### config.mk
export PLATFORM = ihp-sg13g2
export DESIGN_NAME = rob_commit_module_flat
export DESIGN_NICKNAME = d
export VERILOG_FILES = /design/src/rtl/rob_commit_module_pkg.sv /design/src/rtl/rob_commit_module_if.sv /design/src/rtl/rob_commit_module_circ_ptr.sv /design/src/rtl/rob_commit_module.sv /design/src/flat_wrapper.sv
export SDC_FILE = /design/constraint.sdc
export NUM_CORES = 2
export LEC_CHECK = 0
export ABC_CLOCK_PERIOD_IN_PS = 19500
export BUFFER_PORTS_ARGS = -buffer_cell sg13g2_buf_2
export CORE_UTILIZATION = 61
export DETAILED_ROUTE_END_ITERATION = 16
export PLACE_DENSITY = 0.83
export SYNTH_ARGS = -nofsm -noshare
export SYNTH_HDL_FRONTEND = slang
export SYNTH_HIERARCHICAL = 1
export SYNTH_SLANG_ARGS = --single-unit
### constraint.sdc
create_clock -name in_clk -period 19.5 [get_ports in_clk]
set_input_delay 2.925 -clock in_clk [delete_from_list [all_inputs] [get_ports in_clk]]
set_output_delay 2.925 -clock in_clk [all_outputs]
set_load 0.02 [all_outputs]
### src/rtl/rob_commit_module_pkg.sv
// Shared types and sizes for the reorder buffer commit block.
// Optional feature macro used by this block: ROB_WB_BYPASS_EN.
package rob_commit_module_pkg;

    localparam int ROB_SIZE     = 8;
    localparam int ROB_IDX_SIZE = $clog2(ROB_SIZE);
    localparam int GPR_IDX_SIZE = 5;
    localparam int VALUE_SIZE   = 64;

    typedef logic [3:0] nzcv_t;

    typedef struct packed {
        logic                    valid;
        logic                    ready;
        logic                    writes_reg;
        logic                    set_nzcv;
        logic [GPR_IDX_SIZE-1:0] dst;
        logic [VALUE_SIZE-1:0]   value;
        nzcv_t                   nzcv;
    } rob_entry_t;

endpackage

### src/rtl/rob_commit_module_if.sv
// Dispatch, writeback, flush and commit signals of the reorder buffer.
// valid/ready: an allocation is taken on a clock edge only when in_alloc_valid and out_alloc_ready are both high.
interface rob_commit_module_if;
    import rob_commit_module_pkg::*;

    logic                    in_alloc_valid;
    logic [GPR_IDX_SIZE-1:0] in_alloc_dst;
    logic                    in_alloc_writes_reg;
    logic                    in_alloc_set_nzcv;
    logic                    out_alloc_ready;
    logic [ROB_IDX_SIZE-1:0] out_next_rob_index;

    logic                    in_wb_valid;
    logic [ROB_IDX_SIZE-1:0] in_wb_rob_index;
    logic [VALUE_SIZE-1:0]   in_wb_value;
    nzcv_t                   in_wb_nzcv;

    logic                    in_flush;

    logic                    out_commit_done;
    logic [ROB_IDX_SIZE-1:0] out_commit_rob_index;
    logic [GPR_IDX_SIZE-1:0] out_commit_reg_index;
    logic                    out_commit_writes_reg;
    logic [VALUE_SIZE-1:0]   out_commit_value;
    logic                    out_commit_set_nzcv;
    nzcv_t                   out_commit_nzcv;
    logic [ROB_IDX_SIZE:0]   out_count;
    logic                    out_alloc_error;

    modport slave (
        input  in_alloc_valid, in_alloc_dst, in_alloc_writes_reg, in_alloc_set_nzcv,
        input  in_wb_valid, in_wb_rob_index, in_wb_value, in_wb_nzcv, in_flush,
        output out_alloc_ready, out_next_rob_index,
        output out_commit_done, out_commit_rob_index, out_commit_reg_index,
        output out_commit_writes_reg, out_commit_value, out_commit_set_nzcv,
        output out_commit_nzcv, out_count, out_alloc_error
    );

    modport master (
        output in_alloc_valid, in_alloc_dst, in_alloc_writes_reg, in_alloc_set_nzcv,
        output in_wb_valid, in_wb_rob_index, in_wb_value, in_wb_nzcv, in_flush,
        input  out_alloc_ready, out_next_rob_index,
        input  out_commit_done, out_commit_rob_index, out_commit_reg_index,
        input  out_commit_writes_reg, out_commit_value, out_commit_set_nzcv,
        input  out_commit_nzcv, out_count, out_alloc_error
    );

endinterface

### src/rtl/rob_commit_module_circ_ptr.sv
// Circular pointer with an extra wrap bit; load takes priority over increment.
module rob_circ_ptr #(
    parameter int IDX_W = 3
) (
    input  logic             in_clk,
    input  logic             in_rst,
    input  logic             in_inc,
    input  logic             in_load,
    input  logic [IDX_W:0]   in_load_val,
    output logic [IDX_W:0]   out_ptr
);

    always_ff @(posedge in_clk or posedge in_rst) begin
        if (in_rst) begin
            out_ptr <= '0;
        end else if (in_load) begin
            out_ptr <= in_load_val;
        end else if (in_inc) begin
            out_ptr <= out_ptr + (IDX_W + 1)'(1);
        end
    end

endmodule

### src/rtl/rob_commit_module.sv
// In-order reorder buffer: allocates at tail, completes out of order, retires from head.
// Optional: ROB_WB_BYPASS_EN lets a writeback to the head entry commit on the same edge.
module rob_commit_module
    import rob_commit_module_pkg::*;
(
    input  logic in_clk,
    input  logic in_rst,
    rob_commit_module_if.slave bus
);

    logic [ROB_IDX_SIZE:0]   head;
    logic [ROB_IDX_SIZE:0]   tail;
    logic [ROB_IDX_SIZE-1:0] head_idx;
    logic [ROB_IDX_SIZE-1:0] tail_idx;
    logic                    full;
    logic                    empty;
    logic                    alloc_fire;
    logic                    wb_accept;
    logic                    bypass;
    logic                    commit_fire;
    logic [VALUE_SIZE-1:0]   commit_value;
    nzcv_t                   commit_nzcv;
    rob_entry_t              entries [ROB_SIZE];

    assign head_idx = head[ROB_IDX_SIZE-1:0];
    assign tail_idx = tail[ROB_IDX_SIZE-1:0];
    assign full     = (head_idx == tail_idx) && (head[ROB_IDX_SIZE] != tail[ROB_IDX_SIZE]);
    assign empty    = (head == tail);

    assign bus.out_alloc_ready    = !full;
    assign bus.out_next_rob_index = tail_idx;
    assign bus.out_count          = tail - head;

    assign alloc_fire = bus.in_alloc_valid && !full && !bus.in_flush;
    // A second writeback to an already-completed entry must not overwrite its result.
    assign wb_accept  = bus.in_wb_valid && entries[bus.in_wb_rob_index].valid
                        && !entries[bus.in_wb_rob_index].ready && !bus.in_flush;

`ifdef ROB_WB_BYPASS_EN
    assign bypass = wb_accept && (bus.in_wb_rob_index == head_idx);
`else
    assign bypass = 1'b0;
`endif

    assign commit_fire  = !bus.in_flush && !empty && entries[head_idx].valid
                          && (entries[head_idx].ready || bypass);
    assign commit_value = bypass ? bus.in_wb_value : entries[head_idx].value;
    assign commit_nzcv  = bypass ? bus.in_wb_nzcv  : entries[head_idx].nzcv;

    rob_circ_ptr #(.IDX_W(ROB_IDX_SIZE)) u_head_ptr (
        .in_clk      (in_clk),
        .in_rst      (in_rst),
        .in_inc      (commit_fire),
        .in_load     (1'b0),
        .in_load_val ('0),
        .out_ptr     (head)
    );

    // Flush snaps tail back onto head, emptying the buffer in one edge.
    rob_circ_ptr #(.IDX_W(ROB_IDX_SIZE)) u_tail_ptr (
        .in_clk      (in_clk),
        .in_rst      (in_rst),
        .in_inc      (alloc_fire),
        .in_load     (bus.in_flush),
        .in_load_val (head),
        .out_ptr     (tail)
    );

    always_ff @(posedge in_clk or posedge in_rst) begin
        if (in_rst) begin
            for (int i = 0; i < ROB_SIZE; i++) begin
                entries[i] <= '0;
            end
        end else if (bus.in_flush) begin
            for (int i = 0; i < ROB_SIZE; i++) begin
                entries[i].valid <= 1'b0;
                entries[i].ready <= 1'b0;
            end
        end else begin
            if (wb_accept) begin
                entries[bus.in_wb_rob_index].ready <= 1'b1;
                entries[bus.in_wb_rob_index].value <= bus.in_wb_value;
                entries[bus.in_wb_rob_index].nzcv  <= bus.in_wb_nzcv;
            end
            // Placed after the writeback so a bypassed head never stays marked ready.
            if (commit_fire) begin
                entries[head_idx].valid <= 1'b0;
                entries[head_idx].ready <= 1'b0;
            end
            if (alloc_fire) begin
                entries[tail_idx] <= '{
                    valid:      1'b1,
                    ready:      1'b0,
                    writes_reg: bus.in_alloc_writes_reg,
                    set_nzcv:   bus.in_alloc_set_nzcv,
                    dst:        bus.in_alloc_dst,
                    value:      '0,
                    nzcv:       '0
                };
            end
        end
    end

    always_ff @(posedge in_clk or posedge in_rst) begin
        if (in_rst) begin
            bus.out_commit_done       <= 1'b0;
            bus.out_commit_rob_index  <= '0;
            bus.out_commit_reg_index  <= '0;
            bus.out_commit_writes_reg <= 1'b0;
            bus.out_commit_value      <= '0;
            bus.out_commit_set_nzcv   <= 1'b0;
            bus.out_commit_nzcv       <= '0;
            bus.out_alloc_error       <= 1'b0;
        end else begin
            bus.out_commit_done <= commit_fire;
            if (commit_fire) begin
                bus.out_commit_rob_index  <= head_idx;
                bus.out_commit_reg_index  <= entries[head_idx].dst;
                bus.out_commit_writes_reg <= entries[head_idx].writes_reg;
                bus.out_commit_value      <= commit_value;
                bus.out_commit_set_nzcv   <= entries[head_idx].set_nzcv;
                bus.out_commit_nzcv       <= commit_nzcv;
            end
            if (bus.in_alloc_valid && full) begin
                bus.out_alloc_error <= 1'b1;
            end
        end
    end

endmodule

### src/flat_wrapper.sv
// flat-port wrapper written by rule: the top's interface ports become plain ports
module rob_commit_module_flat import rob_commit_module_pkg::*;
  (in_clk, in_rst, bus_in_alloc_valid, bus_in_alloc_dst, bus_in_alloc_writes_reg, bus_in_alloc_set_nzcv, bus_in_wb_valid, bus_in_wb_rob_index, bus_in_wb_value, bus_in_wb_nzcv, bus_in_flush, bus_out_alloc_ready, bus_out_next_rob_index, bus_out_commit_done, bus_out_commit_rob_index, bus_out_commit_reg_index, bus_out_commit_writes_reg, bus_out_commit_value, bus_out_commit_set_nzcv, bus_out_commit_nzcv, bus_out_count, bus_out_alloc_error);
  rob_commit_module_if bus_i ();
  input  logic in_clk;
  input  logic in_rst;
  input wire logic [$bits(bus_i.in_alloc_valid)-1:0] bus_in_alloc_valid;
  input wire logic [$bits(bus_i.in_alloc_dst)-1:0] bus_in_alloc_dst;
  input wire logic [$bits(bus_i.in_alloc_writes_reg)-1:0] bus_in_alloc_writes_reg;
  input wire logic [$bits(bus_i.in_alloc_set_nzcv)-1:0] bus_in_alloc_set_nzcv;
  input wire logic [$bits(bus_i.in_wb_valid)-1:0] bus_in_wb_valid;
  input wire logic [$bits(bus_i.in_wb_rob_index)-1:0] bus_in_wb_rob_index;
  input wire logic [$bits(bus_i.in_wb_value)-1:0] bus_in_wb_value;
  input wire logic [$bits(bus_i.in_wb_nzcv)-1:0] bus_in_wb_nzcv;
  input wire logic [$bits(bus_i.in_flush)-1:0] bus_in_flush;
  output wire logic [$bits(bus_i.out_alloc_ready)-1:0] bus_out_alloc_ready;
  output wire logic [$bits(bus_i.out_next_rob_index)-1:0] bus_out_next_rob_index;
  output wire logic [$bits(bus_i.out_commit_done)-1:0] bus_out_commit_done;
  output wire logic [$bits(bus_i.out_commit_rob_index)-1:0] bus_out_commit_rob_index;
  output wire logic [$bits(bus_i.out_commit_reg_index)-1:0] bus_out_commit_reg_index;
  output wire logic [$bits(bus_i.out_commit_writes_reg)-1:0] bus_out_commit_writes_reg;
  output wire logic [$bits(bus_i.out_commit_value)-1:0] bus_out_commit_value;
  output wire logic [$bits(bus_i.out_commit_set_nzcv)-1:0] bus_out_commit_set_nzcv;
  output wire logic [$bits(bus_i.out_commit_nzcv)-1:0] bus_out_commit_nzcv;
  output wire logic [$bits(bus_i.out_count)-1:0] bus_out_count;
  output wire logic [$bits(bus_i.out_alloc_error)-1:0] bus_out_alloc_error;
  assign bus_i.in_alloc_valid = bus_in_alloc_valid;
  assign bus_i.in_alloc_dst = bus_in_alloc_dst;
  assign bus_i.in_alloc_writes_reg = bus_in_alloc_writes_reg;
  assign bus_i.in_alloc_set_nzcv = bus_in_alloc_set_nzcv;
  assign bus_i.in_wb_valid = bus_in_wb_valid;
  assign bus_i.in_wb_rob_index = bus_in_wb_rob_index;
  assign bus_i.in_wb_value = bus_in_wb_value;
  assign bus_i.in_wb_nzcv = bus_in_wb_nzcv;
  assign bus_i.in_flush = bus_in_flush;
  assign bus_out_alloc_ready = bus_i.out_alloc_ready;
  assign bus_out_next_rob_index = bus_i.out_next_rob_index;
  assign bus_out_commit_done = bus_i.out_commit_done;
  assign bus_out_commit_rob_index = bus_i.out_commit_rob_index;
  assign bus_out_commit_reg_index = bus_i.out_commit_reg_index;
  assign bus_out_commit_writes_reg = bus_i.out_commit_writes_reg;
  assign bus_out_commit_value = bus_i.out_commit_value;
  assign bus_out_commit_set_nzcv = bus_i.out_commit_set_nzcv;
  assign bus_out_commit_nzcv = bus_i.out_commit_nzcv;
  assign bus_out_count = bus_i.out_count;
  assign bus_out_alloc_error = bus_i.out_alloc_error;
  rob_commit_module u_core (.in_clk(in_clk), .in_rst(in_rst), .bus(bus_i));
endmodule
==> impl_table.tex <==
\begin{tabular}{lr}
\hline
Metric & Value \\
\hline
\multicolumn{2}{l}{\textbf{STA}} \\
Hold Violations, Final & 0 \\
Clk\_skew & 18.50 ps \\
Max transition margin & 68.77\% \\
Final period demand of the worst path & 5180 ps \\
Unrepaired setup endpoints after global routing & no \\
Setup total negative slack & 0 ps \\
Worst hold-check slack & 295.0 ps \\
Max-fanout violation count & 1 \\
Number of setup violations in the final report & 0 \\
Actual transition at the worst max-transition pin & 783.2 ps \\
Post-route clock period utilization & 26.56\% \\
Final Max Slew Viols & 0 \\
Final worst-path setup slack & 14320 ps \\
Highest attainable clock frequency & 193.1 MHz \\
\multicolumn{2}{l}{\textbf{Finish}} \\
Share of post-route cells with drive strength above 1 & 7.627\% \\
Growth of design area from synthesis to finish & 9.533\% \\
Net count reported at finish & 3958 \\
Number of flip-flops under the largest register name & 616 \\
Registers with the most flip-flops & u\_core/entries x616, u\_core/bus.out\_commit\_value x64, u\_core/bus.out\_commit\_reg\_index x5 \\
Top register by number of flip-flops & u\_core/entries \\
Final instance area & 67150 um2 \\
Ant diodes & 0 \\
Total of fill cells in the finished design & 4372 \\
\multicolumn{2}{l}{\textbf{Status}} \\
Result of the run & complete, but fails checks \\
Violated checks & max-fanout violations \\
\multicolumn{2}{l}{\textbf{Yosys}} \\
Area share of xor/xnor cells in the synthesized design & 0.3552\% \\
Cell taking the most area after synthesis & sg13g2\_dfrbpq\_1 \\
Simple-gate share of the synthesized area & 13.03\% \\
Cell types with the largest area share after synthesis & sg13g2\_dfrbpq\_1 56\%, sg13g2\_o21ai\_1 6.3\%, sg13g2\_a22oi\_1 5.3\%, sg13g2\_mux2\_1 4.2\%, sg13g2\_nand3\_1 4.1\% \\
Yosys top cell area share & 56.27\% \\
Flop and latch count out of synthesis & 704 \\
Post-Syn Area per Cell & 17.66 um2 \\
Complex-gate fraction of the synthesized area & 15.03\% \\
Fraction of synthesized area in multiplexers & 4.390\% \\
Dominant combinational cell family by area after synthesis & compound AO/OA/AOI/OAI gates \\
Post-synthesis cell area & 61300 um2 \\
Synth cell count leaders & 704 x sg13g2\_dfrbpq\_1, 429 x sg13g2\_o21ai\_1, 356 x sg13g2\_inv\_1 \\
Gate count of the mapped netlist & 3472 \\
Number of warnings issued by yosys & 6 \\
Sequential element share of the synthesized area & 56.27\% \\
Library cell with the highest instance count after synthesis & sg13g2\_dfrbpq\_1 \\
Most instantiated flip-flop cell in the synthesis netlist & sg13g2\_dfrbpq\_1 \\
Post-synthesis cell type count & 38 \\
\multicolumn{2}{l}{\textbf{Worst setup path}} \\
Critical path startpoint category & primary input \\
Cell with the largest stage delay on the worst path & sg13g2\_nor4\_1 \\
Worst-path fanout max & 8 \\
Top Family by Delay on Critical Path & buffers and inverters \\
Cell with the most instances on the worst path & sg13g2\_buf\_1 \\
Logic depth of the worst register-to-register path & 12 \\
Arrival @ worst endpoint & 5400 ps \\
Worst path cell trace & buf\_2, buf\_1, and2\_1, a21o\_1, nor4\_1, buf\_1, buf\_1, buf\_1, buf\_1, nand4\_1, o21ai\_1 \\
WS Path Type & primary input to flop \\
Element type at the critical path end & flop \\
Setup slack of the most critical reg-to-reg path & 16040 ps \\
Required arrival time at the worst endpoint & 19720 ps \\
Origin of the worst setup path & bus\_in\_wb\_rob\_index[0] \\
Crit-path max cell delay & 630 ps \\
Total number of cells along the worst setup path & 11 \\
Critical path buffer and inverter count & 6 \\
Critical register-to-register path startpoint & u\_core/u\_head\_ptr/out\_ptr[0]\$\_DFFE\_PP0P\_ \\
\multicolumn{2}{l}{\textbf{Worst hold path}} \\
Origin of the worst min-delay path & u\_core/bus.out\_alloc\_error\$\_DFFE\_PP0P\_ \\
Hold crit path type & flop to flop \\
Worst hold stages & 1 \\
\multicolumn{2}{l}{\textbf{Clock tree}} \\
Clock Tree Root & sg13g2\_buf\_16 \\
Number of H-tree levels & 4 \\
TritonCTS clock tree & done \\
Post-CTS Resized & 0 \\
Hold\_buf cts & 0 \\
Clock buffers created by TritonCTS & 105 \\
\# Post-CTS Setup Buffers & 0 \\
Clock sink count & 704 \\
Worst-skew pair later-pin latency & 360 ps \\
Max Root-Sink Buffers & 3 \\
Clock transition at the registers of the reported paths & 20 ps \\
\multicolumn{2}{l}{\textbf{GRT}} \\
Initial antenna violation count & 0 \\
Congestion Overflow GR & 0 \\
Via count of the first global-routing pass & 28680 \\
Global Route Usage Sum & 14.56\% \\
Wire length of the first global-routing pass & 213300 um \\
Maximum number of pins on one net before global-route repair & 17 \\
\multicolumn{2}{l}{\textbf{Routing}} \\
Wire length on Metal4 & 11080 um \\
Avg WL per Cell & 36.38 um \\
Router iterations before antenna repair & 5 \\
Initial DRC count & 2546 \\
Antenna-violating nets left & 0 \\
Length of routed wiring on Metal2 & 62820 um \\
Wire length reported by the detailed router & 141200 um \\
DR vias/cell & 7.488 \\
DRC violations left & 0 \\
Routed vias & 29060 \\
Metal3 wire len & 66930 um \\
\multicolumn{2}{l}{\textbf{Placement}} \\
Placed Area & 62020 um2 \\
Count of input and output buffers & 170 \\
Detailed placement HPWL & 104200 um \\
Weighted congestion reported at the end of routability-driven placement & 0.5207 \\
Post-Place Worst Slack & 14120 ps \\
\multicolumn{2}{l}{\textbf{Pwr}} \\
Power density of the placed cells & 65.26 nW/um2 \\
Maximum VDD drop & 1.874 mV \\
Proportion of power drawn by combinational gates & 10.1\% \\
Register share of total power & 60.8\% \\
Switching power as a share of total power & 19.16\% \\
Share of power burned in the clock network & 29.1\% \\
Net switching power figure & 0.0008397 W \\
Leak Pwr & 2474 nW \\
Internal portion of total power & 0.003540 W \\
\multicolumn{2}{l}{\textbf{Die}} \\
Area enclosed by the die boundary & 123900 um2 \\
Core area & 99240 um2 \\
Starting utilization of the core area & 61.77\% \\
I/O pin cnt & 171 \\
Placement Rows & 83 \\
Die H & 352.0 um \\
DIE WIDTH & 352.0 um \\
Inserted tap cell count & 0 \\
\multicolumn{2}{l}{\textbf{Job}} \\
Max-Cap Viols & 0 \\
\hline
\end{tabular}
## metal layers
metal   GRT usage [%]  share of wire (%)  vias to the layer above
Metal1              -                  -                    13470
Metal5       0.008349               0.24                        -
Metal2          33.28                 44                    13850
Metal4         0.9920                7.8                       55
Metal3          24.73                 47                     1690
## layout make-up
cell class | count | area (um2) | share of cell area, %
Clock buffer | 113 | 5126 | 7.633
Inverter | 358 | 1967 | 2.929
Multi-Input combinational cell | 1998 | 20120 | 29.97
Sequential cell | 704 | 34490 | 51.36
Tie cell | 12 | 87.09 | 0.1297
Timing Repair Buffer | 696 | 5360 | 7.982
## through the flow
| step | utilization, % | instances | power [W] |
|---|---|---|---|
| 2_1_floorplan | - | 3483 | 0.003027 |
| 3_3_place_gp | 62.50 | 3768 | 0.003069 |
| 3_5_place_dp | 62.50 | 3768 | 0.003093 |
| 4_1_cts | 67.66 | 3881 | 0.004358 |
| 5_1_grt | 67.66 | 3881 | 0.004490 |
| 6_report | 67.66 | 3881 | 0.004382 |
## kinds of logic after synthesis
logic type	after synthesis
AO/OA/AOI/OAI	950
AND/OR/NAND/NOR	888
buffers and inverters	769
flip-flops	704
multiplexers	145
XOR/XNOR	15
other	1
## path summary, 6_finish.rpt
path | end
worst max-delay path | u_core/entries[431]$_DFFE_PP0N_
worst min-delay path | u_core/bus.out_alloc_error$_DFFE_PP0P_
worst max register to register | u_core/bus.out_commit_value[46]$_DFFE_PP0P_
worst min register to register | u_core/bus.out_alloc_error$_DFFE_PP0P_
max in group asynchronous | u_core/entries[542]$_DFFE_PP0N_
min in group asynchronous | u_core/u_tail_ptr/out_ptr[0]$_DFFE_PP0P_
## power groups by stage
stage               registers [W]  logic, W  clock network (W)
global route              0.00269  0.000486            0.00132
detailed placement        0.00267  0.000426                  0
global placement          0.00266  0.000409                  0
CTS                       0.00266  0.000433            0.00127
floorplan                 0.00270  0.000324                  0
finish                    0.00266  0.000443            0.00128
## worst register-to-register path, stage by stage, from the launching register on
cell	delay (ps)
sg13g2_dfrbpq_1	210
sg13g2_buf_1	140
sg13g2_buf_1	190
sg13g2_nor2b_2	100
sg13g2_and2_1	290
sg13g2_buf_1	270
sg13g2_a221oi_1	300
sg13g2_nor4_2	420
sg13g2_buf_1	360
sg13g2_buf_1	370
sg13g2_buf_1	240
sg13g2_buf_1	230
sg13g2_mux2_1	200
## cells in the final DEF, fill, tap and decap left out, types with 7 or more instances in the layout
cell / n
sg13g2_dfrbpq_1: 704
sg13g2_buf_1: 526
sg13g2_o21ai_1: 429
sg13g2_inv_1: 356
sg13g2_nand2_1: 310
sg13g2_a22oi_1: 301
sg13g2_nand3_1: 279
sg13g2_nand4_1: 216
sg13g2_a21oi_1: 208
sg13g2_buf_2: 170
sg13g2_mux2_1: 142
sg13g2_buf_16: 113
sg13g2_nor2_1: 18
sg13g2_tielo: 12
sg13g2_and2_1: 11
sg13g2_nor3_1: 11
sg13g2_xor2_1: 8
sg13g2_nor2b_1: 8
sg13g2_a221oi_1: 8
sg13g2_nor4_1: 8
sg13g2_xnor2_1: 7
Note: power is estimated with default switching activity, not from simulation.
